===== src/rtl/z_core_pkg.sv =====
// z_core shared ALU-op, opcode and funct constants.
// Used by the instruction encoder and the ALU-control decoder.
package z_core_pkg;

  typedef enum logic [3:0] {
    ALU_ADD  = 4'd0,
    ALU_SUB  = 4'd1,
    ALU_SLL  = 4'd2,
    ALU_SLT  = 4'd3,
    ALU_SLTU = 4'd4,
    ALU_XOR  = 4'd5,
    ALU_SRL  = 4'd6,
    ALU_SRA  = 4'd7,
    ALU_OR   = 4'd8,
    ALU_AND  = 4'd9,
    ALU_BEQ  = 4'd10,
    ALU_BNE  = 4'd11,
    ALU_BLT  = 4'd12,
    ALU_BGE  = 4'd13,
    ALU_BLTU = 4'd14,
    ALU_BGEU = 4'd15
  } alu_op_e;

  localparam logic [6:0] OPC_R = 7'b0110011;
  localparam logic [6:0] OPC_I = 7'b0010011;
  localparam logic [6:0] OPC_B = 7'b1100011;

  localparam logic [6:0] F7_BASE = 7'b0000000;
  localparam logic [6:0] F7_ALT  = 7'b0100000;

  localparam logic [2:0] F3_ADD  = 3'b000;
  localparam logic [2:0] F3_SLL  = 3'b001;
  localparam logic [2:0] F3_SLT  = 3'b010;
  localparam logic [2:0] F3_SLTU = 3'b011;
  localparam logic [2:0] F3_XOR  = 3'b100;
  localparam logic [2:0] F3_SR   = 3'b101;
  localparam logic [2:0] F3_OR   = 3'b110;
  localparam logic [2:0] F3_AND  = 3'b111;

  localparam logic [2:0] F3_BEQ  = 3'b000;
  localparam logic [2:0] F3_BNE  = 3'b001;
  localparam logic [2:0] F3_BLT  = 3'b100;
  localparam logic [2:0] F3_BGE  = 3'b101;
  localparam logic [2:0] F3_BLTU = 3'b110;
  localparam logic [2:0] F3_BGEU = 3'b111;

  localparam logic [31:0] NOP_WORD = 32'h0000_0013;
  localparam int          ENT_W    = 33;

  function automatic logic [2:0] op_f3(alu_op_e op);
    unique case (op)
      ALU_ADD, ALU_SUB: return F3_ADD;
      ALU_SLL:          return F3_SLL;
      ALU_SLT:          return F3_SLT;
      ALU_SLTU:         return F3_SLTU;
      ALU_XOR:          return F3_XOR;
      ALU_SRL, ALU_SRA: return F3_SR;
      ALU_OR:           return F3_OR;
      ALU_AND:          return F3_AND;
      ALU_BEQ:          return F3_BEQ;
      ALU_BNE:          return F3_BNE;
      ALU_BLT:          return F3_BLT;
      ALU_BGE:          return F3_BGE;
      ALU_BLTU:         return F3_BLTU;
      ALU_BGEU:         return F3_BGEU;
      default:          return F3_ADD;
    endcase
  endfunction

endpackage


===== src/rtl/z_core_inst_encoder_if.sv =====
// Request and instruction valid/ready bundle of the encoder.
// master: requester/consumer side; slave: encoder side.
interface z_core_inst_encoder_if;
  logic        req_valid;
  logic        req_ready;
  logic [3:0]  req_op;
  logic        req_use_imm;
  logic [4:0]  req_rd;
  logic [4:0]  req_rs1;
  logic [4:0]  req_rs2;
  logic [12:0] req_imm;
  logic        inst_valid;
  logic        inst_ready;
  logic [31:0] inst_data;
  logic        inst_err;
  logic        err_sticky;
  logic        err_clr;

  modport master (
    output req_valid, req_op, req_use_imm,
    output req_rd, req_rs1, req_rs2, req_imm,
    output inst_ready, err_clr,
    input  req_ready, inst_valid, inst_data,
    input  inst_err, err_sticky
  );

  modport slave (
    input  req_valid, req_op, req_use_imm,
    input  req_rd, req_rs1, req_rs2, req_imm,
    input  inst_ready, err_clr,
    output req_ready, inst_valid, inst_data,
    output inst_err, err_sticky
  );
endinterface


===== src/rtl/z_core_inst_fifo.sv =====
// Registered valid/ready FIFO, power-of-two depth.
// No full-bypass: a full FIFO refuses pushes even while popping.
module z_core_inst_fifo #(
  parameter int W     = 33,
  parameter int DEPTH = 2
) (
  input  logic         clk,
  input  logic         rstn,
  input  logic         in_valid_i,
  output logic         in_ready_o,
  input  logic [W-1:0] in_data_i,
  output logic         out_valid_o,
  input  logic         out_ready_i,
  output logic [W-1:0] out_data_o
);
  localparam int AW = $clog2(DEPTH);
  localparam int CW = $clog2(DEPTH + 1);

  logic [W-1:0]  mem_q [DEPTH];
  logic [AW-1:0] wptr_q, rptr_q;
  logic [CW-1:0] cnt_q, cnt_d;
  logic          push, pop;

  assign in_ready_o  = cnt_q < CW'(DEPTH);
  assign out_valid_o = cnt_q != '0;
  assign out_data_o  = mem_q[rptr_q];
  assign push = in_valid_i & in_ready_o;
  assign pop  = out_valid_o & out_ready_i;

  always_comb begin
    cnt_d = cnt_q;
    unique case (1'b1)
      push && !pop: cnt_d = cnt_q + CW'(1);
      pop && !push: cnt_d = cnt_q - CW'(1);
      default:      cnt_d = cnt_q;
    endcase
  end

  always_ff @(posedge clk or negedge rstn) begin
    if (!rstn) begin
      wptr_q <= '0;
      rptr_q <= '0;
      cnt_q  <= '0;
      for (int i = 0; i < DEPTH; i++)
        mem_q[i] <= '0;
    end else begin
      cnt_q <= cnt_d;
      if (push) begin
        mem_q[wptr_q] <= in_data_i;
        wptr_q        <= wptr_q + AW'(1);
      end
      if (pop)
        rptr_q <= rptr_q + AW'(1);
    end
  end
endmodule


===== src/rtl/z_core_inst_encoder.sv =====
// ALU-op request to RV32I R/I/B word encoder with output FIFO.
// Z_CORE_ENC_CHECK_EN: illegal requests become NOP with err set.
import z_core_pkg::*;

module z_core_inst_encoder #(
  parameter int FIFO_DEPTH = 2
) (
  input logic clk,
  input logic rstn,
  z_core_inst_encoder_if.slave bus
);
  alu_op_e          op;
  logic             is_br, is_sh, use_i, illegal;
  logic [2:0]       f3;
  logic [6:0]       f7;
  logic [31:0]      word;
  logic [ENT_W-1:0] ent, head;
  logic             push, err_q, err_d;
  logic [4:0]       rd, rs1, rs2;
  logic [12:0]      imm;

  assign rd  = bus.req_rd;
  assign rs1 = bus.req_rs1;
  assign rs2 = bus.req_rs2;
  assign imm = bus.req_imm;

  always_comb begin
    op    = alu_op_e'(bus.req_op);
    is_br = op >= ALU_BEQ;
    is_sh = op inside {ALU_SLL, ALU_SRL, ALU_SRA};
    use_i = bus.req_use_imm & ~is_br;
    f3    = op_f3(op);
    f7    = F7_BASE;
    if (op == ALU_SRA || (op == ALU_SUB && !use_i))
      f7 = F7_ALT;
    word = '0;
    unique case (1'b1)
      is_br:
        word = {imm[12], imm[10:5], rs2, rs1,
                f3, imm[4:1], imm[11], OPC_B};
      use_i && is_sh:
        word = {f7, imm[4:0], rs1, f3, rd, OPC_I};
      use_i && !is_sh:
        word = {imm[11:0], rs1, f3, rd, OPC_I};
      default:
        word = {f7, rs2, rs1, f3, rd, OPC_R};
    endcase
  end

`ifdef Z_CORE_ENC_CHECK_EN
  always_comb begin
    illegal = 1'b0;
    unique case (1'b1)
      is_br:          illegal = imm[0];
      use_i && is_sh: illegal = imm[12:5] != '0;
      use_i && !is_sh:
        illegal = (op == ALU_SUB) || (imm[12] != imm[11]);
      default:        illegal = 1'b0;
    endcase
  end
`else
  assign illegal = 1'b0;
`endif

  assign ent = illegal ? {1'b1, NOP_WORD} : {1'b0, word};

  z_core_inst_fifo #(
    .W     (ENT_W),
    .DEPTH (FIFO_DEPTH)
  ) u_fifo (
    .clk         (clk),
    .rstn        (rstn),
    .in_valid_i  (bus.req_valid),
    .in_ready_o  (bus.req_ready),
    .in_data_i   (ent),
    .out_valid_o (bus.inst_valid),
    .out_ready_i (bus.inst_ready),
    .out_data_o  (head)
  );

  assign bus.inst_data = head[31:0];
  assign bus.inst_err  = head[32];

  assign push  = bus.req_valid & bus.req_ready;
  // a new illegal accept beats a same-cycle clear
  assign err_d = (push & illegal) | (err_q & ~bus.err_clr);

  always_ff @(posedge clk or negedge rstn) begin
    if (!rstn) err_q <= 1'b0;
    else       err_q <= err_d;
  end

  assign bus.err_sticky = err_q;
endmodule


===== src/flat_wrapper.sv =====
// flat-port wrapper written by rule: the top's interface ports become plain ports
module z_core_inst_encoder_flat 
#(
  parameter int FIFO_DEPTH = 2
)
  (clk, rstn, bus_req_valid, bus_req_op, bus_req_use_imm, bus_req_rd, bus_req_rs1, bus_req_rs2, bus_req_imm, bus_inst_ready, bus_err_clr, bus_req_ready, bus_inst_valid, bus_inst_data, bus_inst_err, bus_err_sticky);
  z_core_inst_encoder_if bus_i ();
  input logic clk;
  input logic rstn;
  input wire logic [$bits(bus_i.req_valid)-1:0] bus_req_valid;
  input wire logic [$bits(bus_i.req_op)-1:0] bus_req_op;
  input wire logic [$bits(bus_i.req_use_imm)-1:0] bus_req_use_imm;
  input wire logic [$bits(bus_i.req_rd)-1:0] bus_req_rd;
  input wire logic [$bits(bus_i.req_rs1)-1:0] bus_req_rs1;
  input wire logic [$bits(bus_i.req_rs2)-1:0] bus_req_rs2;
  input wire logic [$bits(bus_i.req_imm)-1:0] bus_req_imm;
  input wire logic [$bits(bus_i.inst_ready)-1:0] bus_inst_ready;
  input wire logic [$bits(bus_i.err_clr)-1:0] bus_err_clr;
  output wire logic [$bits(bus_i.req_ready)-1:0] bus_req_ready;
  output wire logic [$bits(bus_i.inst_valid)-1:0] bus_inst_valid;
  output wire logic [$bits(bus_i.inst_data)-1:0] bus_inst_data;
  output wire logic [$bits(bus_i.inst_err)-1:0] bus_inst_err;
  output wire logic [$bits(bus_i.err_sticky)-1:0] bus_err_sticky;
  assign bus_i.req_valid = bus_req_valid;
  assign bus_i.req_op = bus_req_op;
  assign bus_i.req_use_imm = bus_req_use_imm;
  assign bus_i.req_rd = bus_req_rd;
  assign bus_i.req_rs1 = bus_req_rs1;
  assign bus_i.req_rs2 = bus_req_rs2;
  assign bus_i.req_imm = bus_req_imm;
  assign bus_i.inst_ready = bus_inst_ready;
  assign bus_i.err_clr = bus_err_clr;
  assign bus_req_ready = bus_i.req_ready;
  assign bus_inst_valid = bus_i.inst_valid;
  assign bus_inst_data = bus_i.inst_data;
  assign bus_inst_err = bus_i.inst_err;
  assign bus_err_sticky = bus_i.err_sticky;
  z_core_inst_encoder #(.FIFO_DEPTH(FIFO_DEPTH)) u_core (.clk(clk), .rstn(rstn), .bus(bus_i));
endmodule

===== config.mk =====
export PLATFORM = ihp-sg13g2
export DESIGN_NAME = z_core_inst_encoder_flat
export DESIGN_NICKNAME = d
export VERILOG_FILES = /design/src/rtl/z_core_pkg.sv /design/src/rtl/z_core_inst_encoder_if.sv /design/src/rtl/z_core_inst_fifo.sv /design/src/rtl/z_core_inst_encoder.sv /design/src/flat_wrapper.sv
export SDC_FILE = /design/constraint.sdc
export NUM_CORES = 1
export LEC_CHECK = 0
export BUFFER_PORTS_ARGS = -buffer_cell sg13g2_buf_2
export CAP_MARGIN = 0
export CORE_MARGIN = 22
export CORE_UTILIZATION = 35
export DETAILED_ROUTE_END_ITERATION = 12
export PLACE_DENSITY_LB_ADDON = 0.2
export SLEW_MARGIN = 20
export SYNTH_ARGS = -nofsm -noshare
export SYNTH_HDL_FRONTEND = slang
export SYNTH_SLANG_ARGS = --single-unit

===== constraint.sdc =====
create_clock -name clk -period 1.62 [get_ports clk]
set_input_delay 0.081 -clock clk [delete_from_list [all_inputs] [get_ports clk]]
set_output_delay 0.081 -clock clk [all_outputs]
set_load 0.02 [all_outputs]

# --- Word level (Yosys, flattened, before mapping) ---
# Memories as Yosys holds them, arrays and structs flattened.
# Cells that the tools add are included.
totals:
  inputBits: 38
  elab_cells: 51
  memories: 1
  ff_bits: 71
  rom_bits: 48
memory_table:
  columns: ["name", "words", "word_bits", "rd", "rd_clocked_by_memory_dff", "write_ports", "line_no", "source"]
  rows:
  - ["(no name shown)", 16, 3, 1, 0, 0, "z_core_pkg.sv:51", "unique case (op)"]
op_classes:
  bitwise_logic: 8
  n_lt_le_gt_ge: 5
  n_mux: 9
  eq_ne: 4
  n_reduce_logical: 14
  add_sub_neg: 4
op_table:
  columns: ["cell", "count"]
  rows:
  - ["$mux W33", 4]
  - ["$pmux W32 S3", 1]
  - ["$bwmux W66", 1]
  - ["$demux W33 S1", 1]
  - ["$eq A4 B3 Y1 const B", 2]
  - ["$logic_and A1 B1 Y1", 6]
  - ["$mux W6", 1]
  - ["$and A1 B1 Y1", 4]
  - ["$eq A4 B1 Y1 const B", 1]
  - ["$eq A4 B2 Y1 const B", 1]
  - ["$ge A2 B2 Y1 const B", 2]
  - ["$ge A4 B4 Y1 const B", 1]
  - ["$logic_not A1 Y1", 4]
  - ["$not A1 Y2", 2]
  - ["$pmux W2 S2", 1]
  - ["$reduce_bool A2 Y1", 2]
  - ["$reduce_bool A3 Y1", 1]
  - ["$add A1 B1 Y1 const B", 2]
  - ["$add A2 B1 Y2 const B", 1]
  - ["$lt A2 B1 Y1 const B", 1]
  - ["$lt A2 B2 Y1 const B", 1]
  - ["$not A1 Y1", 2]
  - ["$sub A2 B1 Y2 const B", 1]
  - ["$logic_or A1 B1 Y1", 1]

# --- Longest topological paths before layout ---
# Gate-level depths: netlist of the first run.
logic_depth:
  word_depth: 9
  mapped_depth: 6

# --- By module ---
# A second synthesis of the first run with hierarchy kept.
hier_totals:
  cells_unflattened: 256
  area_unflattened_um2: 6199.7
modules_own_cells:
  columns: ["module", "area_per_inst_um2", "seq_area_each_um2", "n_inst", "cells_each"]
  rows:
  - ["z_core_inst_fifo", 5548.4, 3429.2, 1, 195]
  - ["z_core_inst_encoder", 651.3, 49.0, 1, 61]

# --- Worst setup path after synthesis of the first run ---
# OpenSTA, ideal clock, no wires.
synth_timing:
  path_type: "reg-to-reg"
  start: "register u_core.u_fifo.cnt_q[1]"
  end: "register u_core.u_fifo.mem_q[5] (netlist bit)"
  synth_period_minus_slack_ns: 0.925
  stages_incl_launch_ff: 6
  slack_ns: 0.695
  t_arrival_ns: 0.801
  t_required_ns: 1.497
  setup_time_ns: 0.123
  cell_sequence: "dfrbpq_1 > nor2b_1 > and2_1 > buf_2 > buf_2 > mux2_2"
synth_between:
  elab_chain_len: 2
synth_rtl:
  columns: ["item", "line_no", "source"]
  rows:
  - ["from (decl)", "z_core_inst_fifo.sv:21", "logic [CW-1:0] cnt_q, cnt_d;"]
  - ["from (signal assigned)", "z_core_inst_fifo.sv:47", "cnt_q <= cnt_d;"]
  - ["$lt A2 B2 Y1", "z_core_inst_fifo.sv:24", "assign in_ready_o = cnt_q < CW'(DEPTH);"]
  - ["$and A1 B1 Y1", null, null]
  - ["to (signal, indexed assignment)", "z_core_inst_fifo.sv:49", "mem_q[wptr_q] <= in_data_i;"]
  - ["to (decl)", "z_core_inst_fifo.sv:19", "logic [W-1:0] mem_q [DEPTH];"]
# No other way between the ends.
# A chain may end at the register's enable or synchronous reset.

# --- Worst setup path after layout of the first run ---
layout_timing:
  start: "register u_core.u_fifo.rptr_q"
  end: "output bus_inst_data[9]"
layout_between:
  elab_chain_len: 4
layout_rtl:
  columns: ["item", "line_no", "source"]
  rows:
  - ["from (decl)", "z_core_inst_fifo.sv:20", "logic [AW-1:0] wptr_q, rptr_q;"]
  - ["from (signal assigned)", "z_core_inst_fifo.sv:53", "rptr_q <= rptr_q + AW'(1);"]
  - ["$not A1 Y2 (implied by the code)", "z_core_inst_fifo.sv:26", "assign out_data_o = mem_q[rptr_q];"]
  - ["$mux W33 (implied by the code) (3 in series)", "z_core_inst_fifo.sv:26", null]
  - ["to (decl)", "flat_wrapper.sv:21", "output wire logic [$bits(bus_i.inst_data)-1:0] bus_inst_data;"]
# No other way between the ends. The select of a mux whose other input is x is not followed.

==> results.yml, run 1 <==
setup_path:
  slowest_stage: "dfrbpq_1"
  path_cells: "buf_2 -> buf_4 -> mux2_1 -> buf_2"
  worst_setup_path_end_kind: "output port"
  path_common_cell: "buf_2"
  crit_fanout: 8
  path_class: "reg -> out"
  cp-start-kind: "flop"
  max_stage_delay_ps: 290
  critPathArrivalTime_ps: 1260
  required_ps: 1540
cells_and_area:
  mostFrequentLayoutCells: "buf_2 (72), mux2_1 (69), dfrbpq_1 (63)"
  post-route-util_pct: 44.2
  final_cells: 376
  mostFrequentLayoutCell: "buf_2"
  multiInputGateArea_um2: 2250
  final_nets: 415
  drive_gt1_share_pct: 27.4
  area_delta_synth_final_pct: 25.1
  fillCellCount: 912
  antenna_cells: 0
  seq_area_um2: 3090
grt:
  grt_max_degree: 17
  grt_use_total_pct: 5.29
  grt_pass1_vias: 2490
  grt_pass1_wl_mm: 16.6
  antenna_found_initial: 0
  grt_overflow: 0
detailed_routing:
  wire_per_inst_um: 28.7
  wl_metal3_mm: 5.34
  drt_iter0_drc: 58
  metal4_length_um: 46
  top_layer: "Metal4"
  drt-metal2-wl_mm: 5.41
  vias: 2152
  drtAntennaViolNets: 0
  via_per_inst: 5.72
  drt-total-wl_mm: 10.8
  route.detailed.drc: 0
  drt_first_pass_iters: 4
clock_tree:
  path_clk_slew_ps: 30
  ctsHoldBuffers: 15
  cts_resized: 0
  cts_sinks: 63
  cts_buffer_depth: 2
  cts_tree: "built"
  clkLatencyLatePin_ps: 330
  cts_setup_buffers: 0
  h-tree-depth: 4
  cts_buffers: 17
  root_buffer: "buf_4"
power:
  p_sw_w: 0.00162
  pwr-share-seq_pct: 50.4
  p_per_area_nw_per_um2: 951
  clkPwrFrac_pct: 17.7
  netSwitchingFraction_pct: 24.7
  p_int_w: 0.00495
  power.leakage_nw: 594
  vdd_drop_max_mv: 13.9
  comb_power_share_pct: 31.9
placed_design:
  dp_cells: 343
  gp_congestion: 0.537
  io_buffer_count: 70
  hpwl_mm: 8.41
run_status:
  violations: "fanout limit"
  status: "complete, but fails checks"
yosys:
  avgSynthCellArea_um2: 21.4
  ys_ff_latch: 63
  yosysUniqueCellTypes: 25
  ys.warnings.count: 1
  synth-main-ff-cell: "dfrbpq_1"
  synth_area_um2: 5530
  ys_seq_area_share_pct: 55.8
  postSynthCellCount: 258
die:
  initial_utilization_pct: 35.4
  fp.dieH_um: 170
  die-width_um: 170
  die-area_um2: 28800
  num_rows: 33
  nWellTaps: 0
  num_io_pins: 74
  core_area_um2: 15600
sta:
  slew_headroom_pct: 89.2
  slew_viol_final: 0
  drv_fanout: 1
  finalSetupTns_ps: 0
  min_period_over_period_pct: 83.0
  finClkSkew_ps: 3.44
  clock.fmax_ghz: 0.744
  min_period_ps: 1340
  hold_viol: 0
  tightest_slew_ps: 272
  finalSetupViolations: 0
  rsz0062_at_grt: "false"
hold_path:
  hp-class: "in -> reg"
job:
  drv_cap: 0
## sequential cells by signal, indices dropped and copies added (netlist names)
signal / flops
u_core.u_fifo.cnt_q: 2
u_core.u_fifo.rptr_q: 1
u_core.bus.err_sticky: 1
u_core.u_fifo.wptr_q: 1
u_core.u_fifo.mem_q: 58
## worst max-delay path: cells and delay by family (launching register included)
family	cells	cell delay [ps]
mux	1	190
flops	1	290
buf+inv	3	460
## stage by stage
step	hold slack (ps)	instance area, um^2	power (W)	worst slack [ps]
final	44.7	6910	0.00658	275
after global routing	28.1	6910	0.00693	186
after CTS	29.1	6910	0.00667	249
after detailed placement	195	6270	0.00547	464
after global placement	195	6270	0.00545	477
after floorplan	134	5540	0.00470	695
## kinds of logic (layout without fill, tap and decap cells)
family                 after synthesis  in the layout  share of synthesized area [%]
other                                1              3                          0.131
AO/OA/AOI/OAI                       36             36                           6.33
flip-flops                          63             63                           55.8
XOR/XNOR                             2              2                          0.525
AND/OR/NAND/NOR                     57             57                           8.31
multiplexers                        77             77                           25.5
buffers and inverters               22            138                           3.32
## cell usage after synthesis, drive strengths merged, types with 2 or more instances
master	number	share of area (%)
nand2b	6	0.98
nand2	35	4.7
nor2	3	0.46
buf	17	2.8
xnor2	2	0.53
nor2b	6	0.98
and2	2	0.33
a22oi	5	0.98
inv	5	0.49
o21ai	24	3.9
or2	4	0.66
mux2	77	26
a21oi	5	0.92
dfrbpq	63	56
## power by group through the flow
stage | combinational, W | sequential (W) | clock, W
finish | 0.00210 | 0.00332 | 0.00116
global route | 0.00230 | 0.00338 | 0.00125
CTS | 0.00216 | 0.00333 | 0.00119
detailed placement | 0.00213 | 0.00334 | 0
global placement | 0.00212 | 0.00333 | 0
floorplan | 0.00146 | 0.00324 | 0
## area by class of cell
cell class / instances / area share, %
Clock buffer: 17 / 5.67
Clock inverter: 1 / 0.0787
Inverter: 5 / 0.394
Multi-Input combinational cell: 172 / 32.5
Sequential cell: 63 / 44.6
Tie cell: 3 / 0.315
Timing Repair Buffer: 115 / 16.4
## path summary, 6_finish.rpt
| path | cells past startpoint | startpoint | slack (ps) | end |
|---|---|---|---|---|
| min in group asynchronous | 2 | rstn | 350 | u_core.u_fifo.mem_q[28] |
| worst min-delay path | 3 | bus_req_use_imm | 40 | u_core.u_fifo.mem_q[62] |
| worst max register to register | 4 | u_core.u_fifo.cnt_q[1] | 480 | u_core.u_fifo.mem_q[57] |
| max in group asynchronous | 4 | rstn | 780 | u_core.u_fifo.mem_q[16] |
| worst min register to register | 1 | u_core.bus.err_sticky | 270 | u_core.bus.err_sticky |
| worst max-delay path | 4 | u_core.u_fifo.rptr_q | 280 | bus_inst_data[9] |
## metal layers
| metal | track usage [%] | vias to the layer above |
|---|---|---|
| Metal5 | 0 | - |
| Metal2 | 11.9 | 969 |
| Metal3 | 9.51 | 9 |
| Metal4 | 0 | 0 |
| Metal1 | - | 1174 |
No activity file was read; power rests on OpenSTA's default activity.
==> run 2: changes to the inputs <==
==> constraint.sdc (replaced) <==
create_clock -name clk -period 1.4 [get_ports clk]
set_input_delay 0.07 -clock clk [delete_from_list [all_inputs] [get_ports clk]]
set_output_delay 0.07 -clock clk [all_outputs]
set_load 0.02 [all_outputs]
==> results.yml, run 2 (synthesis results as in run 1) <==
run_status:
  status: "complete, but fails checks"
  violations: "fanout limit"
cells_and_area:
  antenna_cells: 0
  regMostFlops: "u_core.u_fifo.mem_q"
  drive_gt1_share_pct: 27.6
  multiInputGateArea_um2: 2250
  mostFrequentLayoutCell: "buf_2"
  final_nets: 416
  area_delta_synth_final_pct: 24.8
  mostFrequentLayoutCells: "buf_2 (76), mux2_1 (69), dfrbpq_1 (63)"
  seq_area_um2: 3090
  fillCellCount: 923
  top_regs: "u_core.u_fifo.mem_q x58, u_core.u_fifo.cnt_q x2"
  largest_reg_flops: 58
detailed_routing:
  metal4_length_um: 37
  drt-total-wl_mm: 10.8
  drt-metal2-wl_mm: 5.40
  drt_iter0_drc: 72
  wl_metal3_mm: 5.35
  vias: 2189
  via_per_inst: 5.81
  drtAntennaViolNets: 0
  drt_first_pass_iters: 4
  route.detailed.drc: 0
  wire_per_inst_um: 28.6
die:
  num_rows: 33
  die-area_um2: 28800
  num_io_pins: 74
  core_area_um2: 15600
  fp.dieH_um: 170
  nWellTaps: 0
  initial_utilization_pct: 35.4
  die-width_um: 170
sta:
  slew_headroom_pct: 90.8
  finalSetupViolations: 0
  setup_ws_ps: 176
  clock.fmax_ghz: 0.817
  rsz0062_at_grt: "false"
  min_period_ps: 1220
  finalSetupTns_ps: 0
  slew_viol_final: 0
  min_period_over_period_pct: 87.4
  hold_ws_ps: 40.2
  hold_viol: 0
  finClkSkew_ps: 4.04
  drv_fanout: 1
  tightest_slew_ps: 230
clock_tree:
  cts_buffers: 17
  cts_tree: "built"
  cts_sinks: 63
  root_buffer: "buf_4"
  cts_buffer_depth: 2
  h-tree-depth: 4
  clkLatencyLatePin_ps: 330
  path_clk_slew_ps: 30
setup_path:
  path_class: "reg -> out"
  max_stage_delay_ps: 290
  critPathArrivalTime_ps: 1150
  cp-start-kind: "flop"
  path_cells: "buf_2 -> mux2_1 -> buf_2"
  crit_fanout: 8
  path_common_cell: "buf_2"
  required_ps: 1330
  worst_setup_path_end_kind: "output port"
  slowest_stage: "dfrbpq_1"
placed_design:
  gp_congestion: 0.529
  post-place-ws_ps: 271
  io_buffer_count: 70
  hpwl_mm: 8.36
power:
  vdd_drop_max_mv: 17.7
  p_total_w: 0.00761
  p_per_area_nw_per_um2: 1100
  power.leakage_nw: 593
hold_path:
  hp-class: "in -> reg"
grt:
  antenna_found_initial: 0
  grt_max_degree: 17
  grt_use_total_pct: 5.31
  busiest_layer: "Metal2"
  gr-usage-metal4_pct: 0
  grt_pass1_wl_mm: 16.7
  grt_use_metal3_pct: 9.39
  grt_overflow: 0
  grt_pass1_vias: 2544
  use_metal2_pct: 12.2
job:
  drv_cap: 0
==> run 2: power by group <==
group	internal, W	total [W]	switching (W)
logic	0.00130	0.00242	0.00112
clock network	0.000861	0.00136	0.000502
registers	0.00355	0.00383	0.000275
total	0.00571	0.00761	0.00190
==> run 2: critical path: cells and delay by family (launching register included) <==
kind	cells	cell delay [ps]
buffers and inverters	2	330
flip-flops	1	290
multiplexers	1	210
==> run 2: what timing repair did <==
| item | in CTS | in global routing |
|---|---|---|
| setup buffers | 0 | 0 |
| gates resized for setup | 0 | 3 |
| setup endpoints to repair | 0 | 9 |
| endpoints found under the hold margin | 27 | 0 |
| hold buffers | 15 | 0 |
==> run 2: path summary, 6_finish.rpt <==
check	cells past startpoint	slack, ps	start	endpoint
min in group asynchronous	2	290	rstn	u_core.u_fifo.mem_q[28]
max in group asynchronous	4	580	rstn	u_core.u_fifo.mem_q[44]
min	3	40	bus_req_rd[4]	u_core.u_fifo.mem_q[44]
max reg2reg	4	300	u_core.u_fifo.cnt_q[1]	u_core.u_fifo.mem_q[4]
min reg2reg	1	270	u_core.bus.err_sticky	u_core.bus.err_sticky
max	3	180	u_core.u_fifo.rptr_q	bus_inst_data[1]
==> run 2: routing by layer <==
layer,up-vias,share of wire (%)
Metal3,12,50
Metal1,1180,-
Metal5,-,0
Metal4,0,0.34
Metal2,997,50
==> run 2: per-stage QoR <==
stage / cell area (um^2) / cells / utilization [%]
finish: 6900 / 377 / 44.1
global route: 6900 / 377 / 44.1
CTS: 6890 / 377 / 44.1
detailed placement: 6250 / 344 / 40.0
global placement: 6250 / 344 / 40.0
floorplan: 5540 / 260 / -
==> run 2: layout make-up <==
type,instances,area share [%]
multi-input cells,172,32.6
clock buffers,17,5.68
clock inverters,1,0.0789
repair buffers,116,16.2
tie cells,3,0.316
inverters,5,0.395
flip-flops and latches,63,44.7
